**src/rtl/ps2_pkg.sv**
```systemverilog
// Shared definitions for the PS/2 keyboard receive path: frame FSM states,
// scancode prefix bytes, frame geometry and the parity helper.
package ps2_pkg;

  // Receive FSM states, one per field of the device-to-host frame.
  typedef enum logic [1:0] {
    IDLE   = 2'd0,
    DATA   = 2'd1,
    PARITY = 2'd2,
    STOP   = 2'd3
  } ps2_state_t;

  // Prefix bytes that are folded into flags rather than reported as keys.
  localparam logic [7:0] PS2_PREFIX_EXT   = 8'hE0;
  localparam logic [7:0] PS2_PREFIX_BREAK = 8'hF0;

  // Start + 8 data + parity + stop.
  localparam int PS2_FRAME_LEN = 11;
  localparam int PS2_DATA_BITS = PS2_FRAME_LEN - 3;

  // PS/2 uses odd parity: the data bits plus the parity bit hold an odd
  // number of ones.
  function automatic logic odd_parity_ok(input logic [7:0] data, input logic parity);
    return ^{data, parity};
  endfunction

endpackage

```
**src/rtl/ps2_line_filter.sv**
```systemverilog
// Synchronizer, glitch filter and falling-edge strobe for one PS/2 line.
// The filtered level only follows the synchronized line once it has held a
// different value for FILTER_LEN consecutive clocks, so short spikes on the
// open-collector PS/2 clock never produce a strobe.
module ps2_line_filter #(
  parameter int FILTER_LEN = 4
) (
  input  logic clock,
  input  logic reset,
  input  logic line_raw,
  output logic fall
);

  localparam int CW = $clog2(FILTER_LEN + 1);
  localparam logic [CW-1:0] CNT_LAST = CW'(FILTER_LEN - 1);

  logic [1:0]    sync_q;
  logic          line_sync;
  logic          level_q;
  logic [CW-1:0] cnt_q;

  // Two-flop synchronizer; the idle PS/2 line is high, so reset to ones.
  always_ff @(posedge clock) begin
    if (reset) sync_q <= 2'b11;
    else       sync_q <= {sync_q[0], line_raw};
  end

  assign line_sync = sync_q[1];

  // Count consecutive samples that disagree with the filtered level; commit
  // the new level on the FILTER_LEN-th one and flag a 1->0 commit as a fall.
  always_ff @(posedge clock) begin
    if (reset) begin
      level_q <= 1'b1;
      cnt_q   <= '0;
      fall    <= 1'b0;
    end else begin
      fall <= 1'b0;
      if (line_sync == level_q) begin
        cnt_q <= '0;
      end else if (cnt_q == CNT_LAST) begin
        level_q <= line_sync;
        cnt_q   <= '0;
        fall    <= level_q;
      end else begin
        cnt_q <= cnt_q + 1'b1;
      end
    end
  end

endmodule

```
**src/rtl/ps2_keyboard_receiver.sv**
```systemverilog
// PS/2 keyboard receiver: turns device-to-host frames into key events for the
// game logic. E0 and F0 prefixes are folded into code_extended and
// code_released on the following scancode.
//
// Output protocol: code_valid is a one-cycle pulse with no back-pressure;
// code, code_extended and code_released change only in a code_valid cycle and
// hold until the next one. frame_error is a one-cycle pulse for a discarded
// frame and never coincides with code_valid.
module ps2_keyboard_receiver
  import ps2_pkg::*;
#(
  parameter int FILTER_LEN     = 4,
  parameter int TIMEOUT_CYCLES = 50000
) (
  input  logic       clock,
  input  logic       reset,
  input  logic       ps2_clock,
  input  logic       ps2_data,
  output logic [7:0] code,
  output logic       code_extended,
  output logic       code_released,
  output logic       code_valid,
  output logic       frame_error,
  output logic [1:0] state_dbg
);

  localparam int TW = $clog2(TIMEOUT_CYCLES + 1);
  localparam logic [TW-1:0] TIMEOUT_LAST = TW'(TIMEOUT_CYCLES);
  localparam logic [2:0]    LAST_BIT     = 3'(PS2_DATA_BITS - 1);

  logic          fall;
  logic [1:0]    data_sync_q;
  logic          data_sync;

  ps2_state_t    state_q, state_d;
  logic [2:0]    bit_cnt_q, bit_cnt_d;
  logic [7:0]    shift_q, shift_d;
  logic          parity_q, parity_d;
  logic [TW-1:0] tcnt_q;
  logic          timeout;
  logic          byte_ok;
  logic          frame_bad;
  logic          pending_ext_q;
  logic          pending_rel_q;

  ps2_line_filter #(
    .FILTER_LEN (FILTER_LEN)
  ) u_clock_filter (
    .clock    (clock),
    .reset    (reset),
    .line_raw (ps2_clock),
    .fall     (fall)
  );

  // Bare two-flop synchronizer for the data pin; it is only looked at on a
  // filtered clock fall, long after it has settled.
  always_ff @(posedge clock) begin
    if (reset) data_sync_q <= 2'b11;
    else       data_sync_q <= {data_sync_q[0], ps2_data};
  end

  assign data_sync = data_sync_q[1];
  assign timeout   = (tcnt_q == TIMEOUT_LAST);
  assign state_dbg = state_q;

  // Frame FSM and field registers.
  always_ff @(posedge clock) begin
    if (reset) begin
      state_q   <= IDLE;
      bit_cnt_q <= '0;
      shift_q   <= '0;
      parity_q  <= 1'b0;
    end else begin
      state_q   <= state_d;
      bit_cnt_q <= bit_cnt_d;
      shift_q   <= shift_d;
      parity_q  <= parity_d;
    end
  end

  // Next state: one frame field per filtered fall; a timeout abandons the
  // frame from any non-idle state.
  always_comb begin
    state_d   = state_q;
    bit_cnt_d = bit_cnt_q;
    shift_d   = shift_q;
    parity_d  = parity_q;
    byte_ok   = 1'b0;
    frame_bad = 1'b0;
    case (state_q)
      IDLE: begin
        // A fall with data high is not a start bit; it is simply ignored.
        if (fall && !data_sync) begin
          state_d   = DATA;
          bit_cnt_d = '0;
        end
      end
      DATA: begin
        if (timeout) begin
          frame_bad = 1'b1;
          state_d   = IDLE;
        end else if (fall) begin
          shift_d[bit_cnt_q] = data_sync;
          bit_cnt_d          = bit_cnt_q + 1'b1;
          if (bit_cnt_q == LAST_BIT) state_d = PARITY;
        end
      end
      PARITY: begin
        if (timeout) begin
          frame_bad = 1'b1;
          state_d   = IDLE;
        end else if (fall) begin
          parity_d = data_sync;
          state_d  = STOP;
        end
      end
      STOP: begin
        if (timeout) begin
          frame_bad = 1'b1;
          state_d   = IDLE;
        end else if (fall) begin
          if (data_sync && odd_parity_ok(shift_q, parity_q)) byte_ok   = 1'b1;
          else                                               frame_bad = 1'b1;
          state_d = IDLE;
        end
      end
      default: state_d = IDLE;
    endcase
  end

  // Inter-edge watchdog: clears on every fall inside a frame, held at zero
  // while idle, saturates at the limit until the FSM leaves the frame.
  always_ff @(posedge clock) begin
    if (reset || state_q == IDLE || fall) tcnt_q <= '0;
    else if (!timeout)                    tcnt_q <= tcnt_q + 1'b1;
  end

  // Byte handling: prefixes arm flags, other bytes become key events, and a
  // discarded frame drops any half-built prefix sequence.
  always_ff @(posedge clock) begin
    if (reset) begin
      code          <= '0;
      code_extended <= 1'b0;
      code_released <= 1'b0;
      code_valid    <= 1'b0;
      frame_error   <= 1'b0;
      pending_ext_q <= 1'b0;
      pending_rel_q <= 1'b0;
    end else begin
      code_valid  <= 1'b0;
      frame_error <= 1'b0;
      if (frame_bad) begin
        frame_error   <= 1'b1;
        pending_ext_q <= 1'b0;
        pending_rel_q <= 1'b0;
      end else if (byte_ok) begin
        if (shift_q == PS2_PREFIX_EXT) begin
          pending_ext_q <= 1'b1;
        end else if (shift_q == PS2_PREFIX_BREAK) begin
          pending_rel_q <= 1'b1;
        end else begin
          code          <= shift_q;
          code_extended <= pending_ext_q;
          code_released <= pending_rel_q;
          code_valid    <= 1'b1;
          pending_ext_q <= 1'b0;
          pending_rel_q <= 1'b0;
        end
      end
    end
  end

endmodule

```
**config.mk**
```make
export PLATFORM = asap7
export DESIGN_NAME = ps2_keyboard_receiver
export DESIGN_NICKNAME = d
export VERILOG_FILES = /design/src/rtl/ps2_pkg.sv /design/src/rtl/ps2_line_filter.sv /design/src/rtl/ps2_keyboard_receiver.sv
export SDC_FILE = /design/constraint.sdc
export NUM_CORES = 1
export LEC_CHECK = 0
export BUFFER_PORTS_ARGS = -buffer_cell BUFx2_ASAP7_75t_R
export CORE_ASPECT_RATIO = 0.7
export CORE_MARGIN = 1
export CORE_UTILIZATION = 50
export CORNER = TC
export DETAILED_ROUTE_END_ITERATION = 16
export GPL_TIMING_DRIVEN = 0
export PLACE_DENSITY = 0.7
export SYNTH_ARGS = -nofsm -noshare
export SYNTH_HDL_FRONTEND = slang
export SYNTH_HIERARCHICAL = 1
export SYNTH_MINIMUM_KEEP_SIZE = 0
export SYNTH_SLANG_ARGS = --single-unit
```
**constraint.sdc**
```tcl
# times in ps, capacitances in fF
create_clock -name clock -period 390 [get_ports clock]
set_input_delay 39 -clock clock [delete_from_list [all_inputs] [get_ports clock]]
set_output_delay 39 -clock clock [all_outputs]
set_load 1 [all_outputs]
```
==> metrics.txt, run 1 <==
# TYPE chip_impl_metric gauge
chip_impl_info{name="cts-root-buf",value="BUFx2"} 1
chip_impl_metric{name="final_layout_size_suffix_gt1_frac",unit=""} 0.288
chip_impl_metric{name="timing.final.max_slew_violations",unit=""} 0
chip_impl_info{name="worstSetupStartpointType",value="flip-flop"} 1
chip_impl_metric{name="combPwrFrac",unit=""} 0.027
chip_impl_metric{name="cts_buffers",unit=""} 5
chip_impl_metric{name="gpl.final_weighted_congestion",unit=""} 0.528
chip_impl_metric{name="worst_ep_required_time",unit="ps"} 441
chip_impl_metric{name="clk-insertion-delay-late",unit="ps"} 58
chip_impl_metric{name="cellLeakagePower",unit="nW"} 36.7
chip_impl_metric{name="drt-total-wl",unit="µm"} 573
chip_impl_metric{name="routed-via-count",unit=""} 2406
chip_impl_info{name="endpoint_kind",value="flip-flop"} 1
chip_impl_metric{name="die_h",unit="µm"} 9.20
chip_impl_metric{name="post-cts-setup-buffer-count",unit=""} 0
chip_impl_info{name="uppermost_layer_routed",value="M5"} 1
chip_impl_metric{name="boundaryPins",unit=""} 18
chip_impl_metric{name="place.detailed.hpwl",unit="µm"} 428
chip_impl_metric{name="final_total_negative_setup_slack",unit="ps"} 0
chip_impl_metric{name="clk_pin_slew_worst_paths",unit="ps"} 44
chip_impl_metric{name="netlist_area",unit="µm²"} 37.1
chip_impl_metric{name="synthesis.nets",unit=""} 278
chip_impl_info{name="synth-main-ff-cell",value="DFFHQNx1"} 1
chip_impl_metric{name="route.m3.wl",unit="µm"} 238
chip_impl_metric{name="io_buffer_count",unit=""} 17
chip_impl_metric{name="rr_worst_depth",unit=""} 6
chip_impl_metric{name="postSynthCellCount",unit=""} 274
chip_impl_metric{name="number_of_standard_cell_rows_in_the_floorplan",unit=""} 26
chip_impl_metric{name="finalWorstPathRequiredPeriod",unit="ps"} 351
chip_impl_info{name="tritoncts_clock_tree",value="built"} 1
chip_impl_metric{name="cts_resized",unit=""} 0
chip_impl_metric{name="m4_wirelength",unit="µm"} 50
chip_impl_metric{name="htree_levels",unit=""} 2
chip_impl_info{name="synthMostInstantiatedCell",value="DFFHQNx1"} 1
chip_impl_metric{name="remaining_design_rule_violation_count",unit=""} 0
chip_impl_metric{name="synth_top_area_share",unit=""} 0.417
chip_impl_info{name="worst_hold_path_type",value="in2reg"} 1
chip_impl_info{name="rsz0062_at_grt",value="no"} 1
chip_impl_metric{name="antenna_cells_inserted",unit=""} 0
chip_impl_metric{name="fin_hold_ws",unit="ps"} 5.52
chip_impl_metric{name="timing.critical_path.arrival",unit="ps"} 403
chip_impl_info{name="yosys.area.top_type",value="DFFHQNx1"} 1
chip_impl_metric{name="detailedRoute.firstPassIterationCount",unit=""} 4
chip_impl_metric{name="layout.nets",unit=""} 304
chip_impl_metric{name="numClockSinks",unit=""} 53
chip_impl_metric{name="fillerInstances",unit=""} 368
chip_impl_info{name="post_synth_main_area_contributors",value="DFFHQNx1 42%, AOI211x1 7.1%, AND4x1 6.3%"} 1
chip_impl_metric{name="achievable-frequency",unit="GHz"} 2.85
chip_impl_info{name="cp-startpoint",value="tcnt_q[0]"} 1
chip_impl_metric{name="power_density",unit="nW/µm²"} 5860
chip_impl_metric{name="grt_start_max_net_pins",unit=""} 15
chip_impl_metric{name="dp_cells",unit=""} 343
chip_impl_metric{name="avgRoutedWirePerCell",unit="µm"} 1.63
chip_impl_metric{name="swShare",unit=""} 0.217
chip_impl_metric{name="power.share.clock",unit=""} 0.300
chip_impl_metric{name="tightestPinTransition",unit="ps"} 69.9
chip_impl_metric{name="yosys.cell_types.count",unit=""} 27
chip_impl_metric{name="cap_violations",unit=""} 0
chip_impl_metric{name="coreArea",unit="µm²"} 72.0
chip_impl_metric{name="p_seq_frac",unit=""} 0.674
chip_impl_metric{name="slew-limit-headroom",unit=""} 0.782
chip_impl_metric{name="vias_in_the_first_global_route",unit=""} 2115
chip_impl_metric{name="track_usage",unit=""} 0.0636
chip_impl_metric{name="ys_ff_latch",unit=""} 53
chip_impl_metric{name="route.antenna.remaining_nets",unit=""} 0
chip_impl_info{name="r2r-start",value="tcnt_q[0]"} 1
chip_impl_metric{name="avgSynthCellArea",unit="µm²"} 0.135
chip_impl_metric{name="cts_max_path_buffers",unit=""} 2
chip_impl_metric{name="areaGrowthSynthToFinish",unit="%"} 9.36
chip_impl_metric{name="net-switching-power",unit="mW"} 0.0515
chip_impl_metric{name="worst-r2r-setup-slack",unit="ps"} 39
chip_impl_metric{name="wl_m2",unit="µm"} 271
chip_impl_metric{name="die-area",unit="µm²"} 113
chip_impl_metric{name="finalSetupViolations",unit=""} 0
chip_impl_metric{name="cellInternalPower",unit="mW"} 0.186
chip_impl_info{name="synth.top_cells.by_count",value="53 x DFFHQNx1, 34 x INVx1, 23 x AND4x1"} 1
chip_impl_metric{name="final-hold-violation-count",unit=""} 0
chip_impl_metric{name="die_width",unit="µm"} 12.3
chip_impl_metric{name="crit_path_max_fanout",unit=""} 6
chip_impl_info{name="crit_path_end",value="tcnt_q[15]"} 1
chip_impl_metric{name="drtIter0Drc",unit=""} 39
chip_impl_info{name="worst_path_class_setup",value="reg2reg"} 1
chip_impl_metric{name="grt_remaining_overflow",unit=""} 0
chip_impl_metric{name="synth_async_sr_flop_share",unit=""} 0
chip_impl_metric{name="start_util",unit=""} 0.515
chip_impl_info{name="status",value="completed"} 1
chip_impl_metric{name="vdd.ir_drop.worst",unit="µV"} 2180
chip_impl_metric{name="stdcell_count",unit=""} 351
chip_impl_metric{name="cts_hold_buf",unit=""} 2
chip_impl_metric{name="synth_warnings",unit=""} 33
chip_impl_metric{name="detail_route.vias_per_cell",unit=""} 6.85
chip_impl_metric{name="timing.clock.skew",unit="ps"} 6.38
chip_impl_info{name="r2r_end",value="tcnt_q[15]"} 1
chip_impl_metric{name="grt_pass1_wl",unit="µm"} 946
chip_impl_metric{name="ys_seq_area_frac",unit=""} 0.417
chip_impl_metric{name="timing.final.crit_share",unit=""} 0.901
state kept, by name, summed over array words and instances (netlist names):
name / cells
code_valid: 1
frame_error: 1
bit_cnt_q: 3
code_released: 1
u_clock_filter/level_q: 1
shift_q: 8
code: 8
u_clock_filter/cnt_q: 3
pending_rel_q: 1
u_clock_filter/sync_q: 2
tcnt_q: 16
code_extended: 1
u_clock_filter/fall: 1
parity_q: 1
data_sync_q: 2
pending_ext_q: 1
state_dbg: 2
cell families (layout without fill, tap and decap cells):
logic type      count (synthesis)  after routing  share of synthesized area
xor+xnor                       14             14                     0.0606
compound gates                 43             43                      0.159
buf+inv                        49             74                     0.0696
flops                          53             53                      0.417
simple gates                  115            115                      0.294
power by group through the flow:
stage	logic (mW)	registers [mW]	clock network (mW)
3_3_place_gp	0.00599	0.167	0
2_1_floorplan	0.00454	0.167	0
5_1_grt	0.00660	0.160	0.0773
6_report	0.00630	0.160	0.0711
3_5_place_dp	0.00602	0.167	0
4_1_cts	0.00635	0.160	0.0728
worst min-delay path by stage:
stage,from,endpoint,slack (ps),cells past startpoint
4_1_cts,reset,u_clock_filter/sync_q[0],3,2
5_1_grt,reset,u_clock_filter/sync_q[0],3,2
3_5_place_dp,u_clock_filter/sync_q[0],u_clock_filter/sync_q[1],46,1
3_3_place_gp,u_clock_filter/sync_q[0],u_clock_filter/sync_q[1],46,1
2_1_floorplan,data_sync_q[0],data_sync_q[1],46,1
6_report,reset,u_clock_filter/sync_q[0],6,2
metal layers:
layer	vias up	track usage
M3	118	0.104
M5	0	0.0168
M4	16	0.0213
M2	1265	0.172
M7	-	0
M6	0	0
M1	1007	-
worst max-delay path, stage by stage (launching register included):
cell,delay (ps)
DFFHQNx1,79
OR5x1,63
OR5x1,66
OR3x1,45
OR3x1,37
XOR2x2,36
AND2x4,18
cell type report:
class                      instances  area, µm²  area share
clock buffer                       6      0.569      0.0140
buffer                            15       1.09      0.0270
tap                               52       1.52      0.0374
timing repair buffer              19       1.39      0.0342
sequential                        53       15.5       0.381
inverter                          34       1.49      0.0367
multi-input combinational        172       19.0       0.469
through the flow:
| step | utilization | setup slack [ps] | total power, mW | cell area, µm² |
|---|---|---|---|---|
| after floorplan | - | 59.7 | 0.172 | 37.1 |
| after global placement | 0.553 | 44.6 | 0.173 | 39.8 |
| after detailed placement | 0.553 | 44.5 | 0.173 | 39.8 |
| after CTS | 0.563 | 40.7 | 0.239 | 40.5 |
| after global routing | 0.563 | 32.8 | 0.244 | 40.5 |
| final | 0.563 | 38.6 | 0.237 | 40.5 |
cell usage in the layout (no fill, tap or decap), drive strengths merged:
cell | Yosys | final
AOI211 | 15 | 15
AO22 | 1 | 1
NAND2 | 22 | 22
AND3 | 21 | 21
AND4 | 23 | 23
OR3 | 10 | 10
OA31 | 1 | 1
XOR2 | 7 | 7
OA21 | 3 | 3
XNOR2 | 7 | 7
AO31 | 1 | 1
AOI21 | 3 | 3
OAI21 | 2 | 2
AO32 | 1 | 1
NAND3 | 2 | 2
NOR2 | 6 | 6
OR4 | 5 | 5
OR2 | 10 | 10
AO21 | 7 | 7
INV | 34 | 34
BUF | 15 | 40
OR5 | 5 | 5
OA211 | 9 | 9
AND5 | 3 | 3
DFFHQN | 53 | 53
AND2 | 8 | 8
No activity file was read; power rests on OpenSTA's default activity.
==> run 2, diff against run 1 <==
--- a/config.mk
+++ b/config.mk
@@ -5,7 +5,8 @@
 export SDC_FILE = /design/constraint.sdc
 export NUM_CORES = 1
 export LEC_CHECK = 0
-export BUFFER_PORTS_ARGS = -buffer_cell BUFx2_ASAP7_75t_R
+export BUFFER_PORTS_ARGS = -buffer_cell BUFx4_ASAP7_75t_R
+export CAP_MARGIN = 20
 export CORE_ASPECT_RATIO = 0.7
 export CORE_MARGIN = 1
 export CORE_UTILIZATION = 50
==> run 2 against run 1 <==
Clock-buffer cell count grew 2; global-route usage is the same; wire length grew 1.0%; utilization grew 1.0 points; worst hold slack gained 4.2 ps; combinational power grew 5.9%.
==> metrics.txt, run 2 (synthesis results as in run 1) <==
# TYPE chip_impl_metric gauge
chip_impl_metric{name="cts_buffers",unit=""} 5
chip_impl_metric{name="timing.final.crit_share",unit=""} 0.907
chip_impl_info{name="endpoint_kind",value="flip-flop"} 1
chip_impl_metric{name="die_width",unit="µm"} 12.3
chip_impl_info{name="status",value="completed"} 1
chip_impl_metric{name="vias_in_the_first_global_route",unit=""} 2110
chip_impl_info{name="tritoncts_clock_tree",value="built"} 1
chip_impl_metric{name="number_of_standard_cell_rows_in_the_floorplan",unit=""} 26
chip_impl_metric{name="timing.final.max_slew_violations",unit=""} 0
chip_impl_metric{name="coreArea",unit="µm²"} 72.0
chip_impl_metric{name="cts_hold_buf",unit=""} 0
chip_impl_metric{name="htree_levels",unit=""} 2
chip_impl_metric{name="cellLeakagePower",unit="nW"} 38.5
chip_impl_info{name="commonest_cells_after_routing_fill_and_taps_aside",value="53 x DFFHQNx1, 34 x INVx1, 23 x AND4x1"} 1
chip_impl_metric{name="power_density",unit="nW/µm²"} 6040
chip_impl_metric{name="cap_violations",unit=""} 0
chip_impl_metric{name="dp_cells",unit=""} 343
chip_impl_metric{name="start_util",unit=""} 0.515
chip_impl_metric{name="gr_util_m2",unit=""} 0.178
chip_impl_metric{name="grtUsagem4",unit=""} 0.0231
chip_impl_metric{name="layout.nets",unit=""} 304
chip_impl_metric{name="final_total_negative_setup_slack",unit="ps"} 0
chip_impl_metric{name="stdcell_count",unit=""} 353
chip_impl_metric{name="avgRoutedWirePerCell",unit="µm"} 1.64
chip_impl_metric{name="areaGrowthSynthToFinish",unit="%"} 11.3
chip_impl_metric{name="clk_pin_slew_worst_paths",unit="ps"} 47
chip_impl_metric{name="route.m3.wl",unit="µm"} 238
chip_impl_info{name="register_with_the_most_flip_flops",value="tcnt_q"} 1
chip_impl_metric{name="post-cts-setup-buffer-count",unit=""} 0
chip_impl_metric{name="m4_wirelength",unit="µm"} 44
chip_impl_metric{name="grt_pass1_wl",unit="µm"} 956
chip_impl_metric{name="min_path_cells",unit=""} 2
chip_impl_metric{name="io_buffer_count",unit=""} 17
chip_impl_metric{name="pre_cts_slack",unit="ps"} 42.5
chip_impl_metric{name="worst_ep_required_time",unit="ps"} 442
chip_impl_metric{name="clk-insertion-delay-late",unit="ps"} 59
chip_impl_metric{name="p_seq_frac",unit=""} 0.641
chip_impl_metric{name="grt_remaining_overflow",unit=""} 0
chip_impl_info{name="cts-root-buf",value="BUFx2"} 1
chip_impl_metric{name="slew-limit-headroom",unit=""} 0.778
chip_impl_metric{name="largest_register_ff_count",unit=""} 16
chip_impl_metric{name="gpl.final_weighted_congestion",unit=""} 0.530
chip_impl_metric{name="finalWorstPathRequiredPeriod",unit="ps"} 354
chip_impl_metric{name="final_cell_area",unit="µm²"} 41.3
chip_impl_metric{name="track_usage",unit=""} 0.0636
chip_impl_metric{name="cellInternalPower",unit="mW"} 0.195
chip_impl_metric{name="combPwrFrac",unit=""} 0.027
chip_impl_metric{name="antenna_cells_inserted",unit=""} 0
chip_impl_info{name="worst_path_class_setup",value="reg2reg"} 1
chip_impl_info{name="worst_path_max_delay_cell",value="DFFHQNx1"} 1
chip_impl_info{name="grt-busiest-layer",value="M2"} 1
chip_impl_metric{name="grt_start_max_net_pins",unit=""} 16
chip_impl_metric{name="worst_slack",unit="ps"} 36.2
chip_impl_metric{name="detailedRoute.firstPassIterationCount",unit=""} 3
chip_impl_info{name="rsz0062_at_grt",value="no"} 1
chip_impl_info{name="worst_hold_path_type",value="in2reg"} 1
chip_impl_metric{name="tightestPinTransition",unit="ps"} 71.0
chip_impl_metric{name="net-switching-power",unit="mW"} 0.0541
chip_impl_metric{name="swShare",unit=""} 0.217
chip_impl_info{name="worstSetupStartpointType",value="flip-flop"} 1
chip_impl_metric{name="route.antenna.remaining_nets",unit=""} 0
chip_impl_metric{name="timing.clock.skew",unit="ps"} 7.16
chip_impl_metric{name="crit_path_max_fanout",unit=""} 6
chip_impl_metric{name="power.share.clock",unit=""} 0.332
chip_impl_info{name="cell_chain_of_the_critical_path",value="OR5x1 -> OR5x1 -> OR3x1 -> OR3x1 -> XOR2x2 -> AND2x4"} 1
chip_impl_metric{name="die_h",unit="µm"} 9.20
chip_impl_metric{name="final_layout_size_suffix_gt1_frac",unit=""} 0.292
chip_impl_metric{name="achievable-frequency",unit="GHz"} 2.83
chip_impl_info{name="final_common_cell",value="DFFHQNx1"} 1
chip_impl_metric{name="final-hold-violation-count",unit=""} 0
chip_impl_metric{name="routed-via-count",unit=""} 2402
chip_impl_metric{name="drtIter0Drc",unit=""} 102
chip_impl_metric{name="cts_resized",unit=""} 0
chip_impl_metric{name="vdd.ir_drop.worst",unit="µV"} 2090
chip_impl_info{name="largest_registers",value="tcnt_q (16), code (8), shift_q (8)"} 1
chip_impl_metric{name="timing.critical_path.arrival",unit="ps"} 406
chip_impl_metric{name="numClockSinks",unit=""} 53
chip_impl_metric{name="detailed_place.area",unit="µm²"} 40.3
chip_impl_metric{name="critPathMaxStageDelay",unit="ps"} 80
chip_impl_metric{name="drt-total-wl",unit="µm"} 579
chip_impl_metric{name="wl_m2",unit="µm"} 286
chip_impl_metric{name="rr_worst_depth",unit=""} 6
chip_impl_metric{name="die-area",unit="µm²"} 113
chip_impl_metric{name="remaining_design_rule_violation_count",unit=""} 0
chip_impl_metric{name="place.detailed.hpwl",unit="µm"} 424
chip_impl_metric{name="finalSetupViolations",unit=""} 0
chip_impl_metric{name="cts_max_path_buffers",unit=""} 2
chip_impl_metric{name="grt.m3_usage",unit=""} 0.0988
chip_impl_metric{name="boundaryPins",unit=""} 18
chip_impl_metric{name="detail_route.vias_per_cell",unit=""} 6.80
[run 2: changes by cell type in the layout (fill, tap and decap cells not counted), sizes merged]
cell	change
BUF	+2
[run 2: per-stage QoR]
step	util	hold WS (ps)	total power, mW
floorplan	-	45.7	0.172
global placement	0.560	46.0	0.174
detailed placement	0.560	46.8	0.174
CTS	0.571	0.953	0.250
global route	0.573	4.87	0.255
finish	0.573	9.73	0.249
[run 2: worst paths after layout]
| check | start | to | slack (ps) |
|---|---|---|---|
| max | tcnt_q[0] | tcnt_q[15] | 36 |
| min | reset | u_clock_filter/sync_q[0] | 10 |
| max reg2reg | tcnt_q[0] | tcnt_q[15] | 36 |
| min reg2reg | u_clock_filter/sync_q[0] | u_clock_filter/sync_q[1] | 45 |
[run 2: area by class of cell]
cell class              count  area [µm²]
multi-input cells         172        19.0
inverters                  34        1.49
flip-flops and latches     53        15.5
plain buffers              15        1.09
fillers                   387        30.8
clock buffers               8       0.802
repair buffers             19        1.88
well taps                  52        1.52
[run 2: per-layer routing]
layer | share of wire | vias to the layer above
M1 | - | 1009
M2 | 0.49 | 1277
M3 | 0.41 | 96
M4 | 0.076 | 20
M5 | 0.016 | 0
M6 | 0 | 0
M7 | 0 | -
[run 2: critical path, delay by kind of cell (launching register included)]
kind,cells,cell delay [ps]
DFF,1,80
xor gates and xnor gates,1,36
and+or+nand+nor,5,230
[run 2: power groups by stage]
stage	clock, mW	sequential [mW]	combinational (mW)
2_1_floorplan	0	0.167	0.00454
3_3_place_gp	0	0.167	0.00630
3_5_place_dp	0	0.167	0.00635
4_1_cts	0.0841	0.160	0.00636
5_1_grt	0.0883	0.160	0.00698
6_report	0.0827	0.160	0.00667
==> run 3, diff against run 2 <==
--- a/config.mk
+++ b/config.mk
@@ -7,13 +7,15 @@
 export LEC_CHECK = 0
 export BUFFER_PORTS_ARGS = -buffer_cell BUFx4_ASAP7_75t_R
 export CAP_MARGIN = 20
+export CELL_PAD_IN_SITES_DETAIL_PLACEMENT = 0
+export CELL_PAD_IN_SITES_GLOBAL_PLACEMENT = 2
 export CORE_ASPECT_RATIO = 0.7
 export CORE_MARGIN = 1
-export CORE_UTILIZATION = 50
+export CORE_UTILIZATION = 37
 export CORNER = TC
 export DETAILED_ROUTE_END_ITERATION = 16
 export GPL_TIMING_DRIVEN = 0
-export PLACE_DENSITY = 0.7
+export PLACE_DENSITY_LB_ADDON = 0.1
 export SYNTH_ARGS = -nofsm -noshare
 export SYNTH_HDL_FRONTEND = slang
 export SYNTH_HIERARCHICAL = 1
==> constraint.sdc (replaced) <==
# times in ps, capacitances in fF
create_clock -name clock -period 320 [get_ports clock]
set_input_delay 32 -clock clock [delete_from_list [all_inputs] [get_ports clock]]
set_output_delay 32 -clock clock [all_outputs]
set_load 1 [all_outputs]
==> run 3 against run 2 <==
Design area grew 3.1%; wire length up 19%; clock power grew 40%; non-clock buffer count increased by 10; cell count is 5.1% higher; critical path type unchanged; critical endpoint unchanged.
==> metrics.txt, run 3 (synthesis results as in run 1) <==
# TYPE chip_impl_metric gauge
chip_impl_info{name="status",value="completed"} 1
chip_impl_metric{name="pre_cts_slack",unit="ps"} -29.5
chip_impl_metric{name="io_buffer_count",unit=""} 17
chip_impl_metric{name="gr_util_m2",unit=""} 0.174
chip_impl_metric{name="cellLeakagePower",unit="nW"} 41.0
chip_impl_metric{name="detailed_place.area",unit="µm²"} 40.5
chip_impl_metric{name="grtUsagem4",unit=""} 0.0212
chip_impl_info{name="endpoint_kind",value="flip-flop"} 1
chip_impl_info{name="final_common_cell",value="DFFHQNx1"} 1
chip_impl_metric{name="timing.final.max_slew_violations",unit=""} 0
chip_impl_metric{name="final_layout_size_suffix_gt1_frac",unit=""} 0.315
chip_impl_metric{name="grt_pass1_wl",unit="µm"} 1090
chip_impl_metric{name="final_total_negative_setup_slack",unit="ps"} 0
chip_impl_metric{name="vias_in_the_first_global_route",unit=""} 2173
chip_impl_info{name="register_with_the_most_flip_flops",value="tcnt_q"} 1
chip_impl_metric{name="achievable-frequency",unit="GHz"} 3.22
chip_impl_metric{name="remaining_design_rule_violation_count",unit=""} 0
chip_impl_metric{name="grt_start_max_net_pins",unit=""} 16
chip_impl_info{name="worst_path_class_setup",value="reg2reg"} 1
chip_impl_metric{name="areaGrowthSynthToFinish",unit="%"} 14.8
chip_impl_metric{name="gpl.final_weighted_congestion",unit=""} 0.514
chip_impl_metric{name="rr_worst_depth",unit=""} 6
chip_impl_metric{name="numClockSinks",unit=""} 53
chip_impl_metric{name="final_cell_area",unit="µm²"} 42.5
chip_impl_metric{name="die_h",unit="µm"} 10.4
chip_impl_metric{name="clk_pin_slew_worst_paths",unit="ps"} 29
chip_impl_metric{name="vdd.ir_drop.worst",unit="µV"} 2280
chip_impl_metric{name="tightestPinTransition",unit="ps"} 72.6
chip_impl_metric{name="place.detailed.hpwl",unit="µm"} 474
chip_impl_metric{name="dp_cells",unit=""} 351
chip_impl_metric{name="number_of_standard_cell_rows_in_the_floorplan",unit=""} 30
chip_impl_info{name="largest_registers",value="tcnt_q (16), code (8), shift_q (8)"} 1
chip_impl_info{name="commonest_cells_after_routing_fill_and_taps_aside",value="53 x DFFHQNx1, 34 x INVx1, 23 x AND4x1"} 1
chip_impl_metric{name="timing.final.crit_share",unit=""} 0.969
chip_impl_metric{name="timing.clock.skew",unit="ps"} 4.16
chip_impl_metric{name="drtIter0Drc",unit=""} 78
chip_impl_metric{name="htree_levels",unit=""} 2
chip_impl_info{name="worst_hold_path_type",value="in2reg"} 1
chip_impl_info{name="rsz0062_at_grt",value="no"} 1
chip_impl_metric{name="die_width",unit="µm"} 14.0
chip_impl_metric{name="crit_path_max_fanout",unit=""} 4
chip_impl_info{name="worstSetupStartpointType",value="flip-flop"} 1
chip_impl_metric{name="avgRoutedWirePerCell",unit="µm"} 1.85
chip_impl_metric{name="stdcell_count",unit=""} 371
chip_impl_metric{name="worst_slack",unit="ps"} 9.89
chip_impl_metric{name="cap_violations",unit=""} 0
chip_impl_metric{name="detailedRoute.firstPassIterationCount",unit=""} 3
chip_impl_metric{name="finalWorstPathRequiredPeriod",unit="ps"} 310
chip_impl_metric{name="boundaryPins",unit=""} 18
chip_impl_metric{name="detail_route.vias_per_cell",unit=""} 6.68
chip_impl_metric{name="start_util",unit=""} 0.383
chip_impl_metric{name="timing.critical_path.arrival",unit="ps"} 363
chip_impl_metric{name="die-area",unit="µm²"} 145
chip_impl_metric{name="layout.nets",unit=""} 314
chip_impl_metric{name="power_density",unit="nW/µm²"} 7510
chip_impl_metric{name="slew-limit-headroom",unit=""} 0.773
chip_impl_metric{name="finalSetupViolations",unit=""} 0
chip_impl_info{name="cts-root-buf",value="BUFx4"} 1
chip_impl_metric{name="grt_remaining_overflow",unit=""} 0
chip_impl_info{name="grt-busiest-layer",value="M2"} 1
chip_impl_metric{name="route.antenna.remaining_nets",unit=""} 0
chip_impl_metric{name="clk-insertion-delay-late",unit="ps"} 60
chip_impl_metric{name="cts_buffers",unit=""} 5
chip_impl_metric{name="total_power",unit="mW"} 0.319
chip_impl_metric{name="grt.m3_usage",unit=""} 0.0857
chip_impl_metric{name="routed-via-count",unit=""} 2477
chip_impl_metric{name="coreArea",unit="µm²"} 96.7
chip_impl_metric{name="worst_ep_required_time",unit="ps"} 372
chip_impl_info{name="tritoncts_clock_tree",value="built"} 1
chip_impl_metric{name="largest_register_ff_count",unit=""} 16
chip_impl_metric{name="min_path_cells",unit=""} 2
chip_impl_metric{name="cts_max_path_buffers",unit=""} 2
chip_impl_metric{name="track_usage",unit=""} 0.0593
chip_impl_metric{name="final-hold-violation-count",unit=""} 0
chip_impl_metric{name="antenna_cells_inserted",unit=""} 0
chip_impl_metric{name="drt-total-wl",unit="µm"} 687
==> run 3: cell types whose count changed in the layout (fill, tap and decap cells not counted) <==
cell   change
BUFx3     +11
BUFx4      +5
BUFx2      -6
==> run 3: stage by stage <==
| step | util | hold WS, ps |
|---|---|---|
| 3_3_place_gp | 0.419 | 45.9 |
| 6_report | 0.440 | 3.77 |
| 3_5_place_dp | 0.419 | 46.3 |
| 2_1_floorplan | - | 42.1 |
| 5_1_grt | 0.440 | 0.450 |
| 4_1_cts | 0.438 | 3.44 |
==> run 3: layer usage <==
layer | vias up | wire, µm
M7 | - | 0
M6 | 0 | 0
M5 | 0 | 9
M4 | 11 | 40
M3 | 97 | 258
M2 | 1340 | 378
M1 | 1029 | -
==> run 3: critical path, cell delays in order (launching register included) <==
cell and delay [ps]:
DFFHQNx1 67, OR5x1 49, OR5x1 54, OR3x1 42
OR3x1 36, XOR2x2 36, AND2x4 18
==> run 3: repair_timing <==
item / 4_1_cts / 5_1_grt
endpoints found under the hold margin: 2 / 0
hold buffers: 2 / 0
gates cloned: 0 / 0
gates resized for setup: 0 / 1
pin swaps: 2 / 5
endpoints found under the setup margin: 11 / 10
setup buffers: 8 / 2
==> run 3: final timing paths <==
path                            start                  endpoint  slack [ps]
min                             reset  u_clock_filter/sync_q[0]           4
min reg2reg  u_clock_filter/sync_q[0]  u_clock_filter/sync_q[1]          45
max                         tcnt_q[3]                tcnt_q[15]          10
max reg2reg                 tcnt_q[3]                tcnt_q[15]          10
==> run 3: layout make-up <==
cell class | instances | area, µm²
fill | 530 | 54.1
multi-input combinational | 172 | 19.0
sequential | 53 | 15.5
timing repair buffer | 29 | 2.76
tap | 60 | 1.75
inverter | 34 | 1.49
buffer | 15 | 1.11
clock buffer | 8 | 0.948
==> run 3: power breakdown <==
part | internal, mW | switching [mW] | leakage, nW
combinational | 0.00305 | 0.00516 | 28.2
sequential | 0.195 | 0.000432 | 11.6
clock | 0.0530 | 0.0627 | 1.18
total | 0.251 | 0.0683 | 41.0
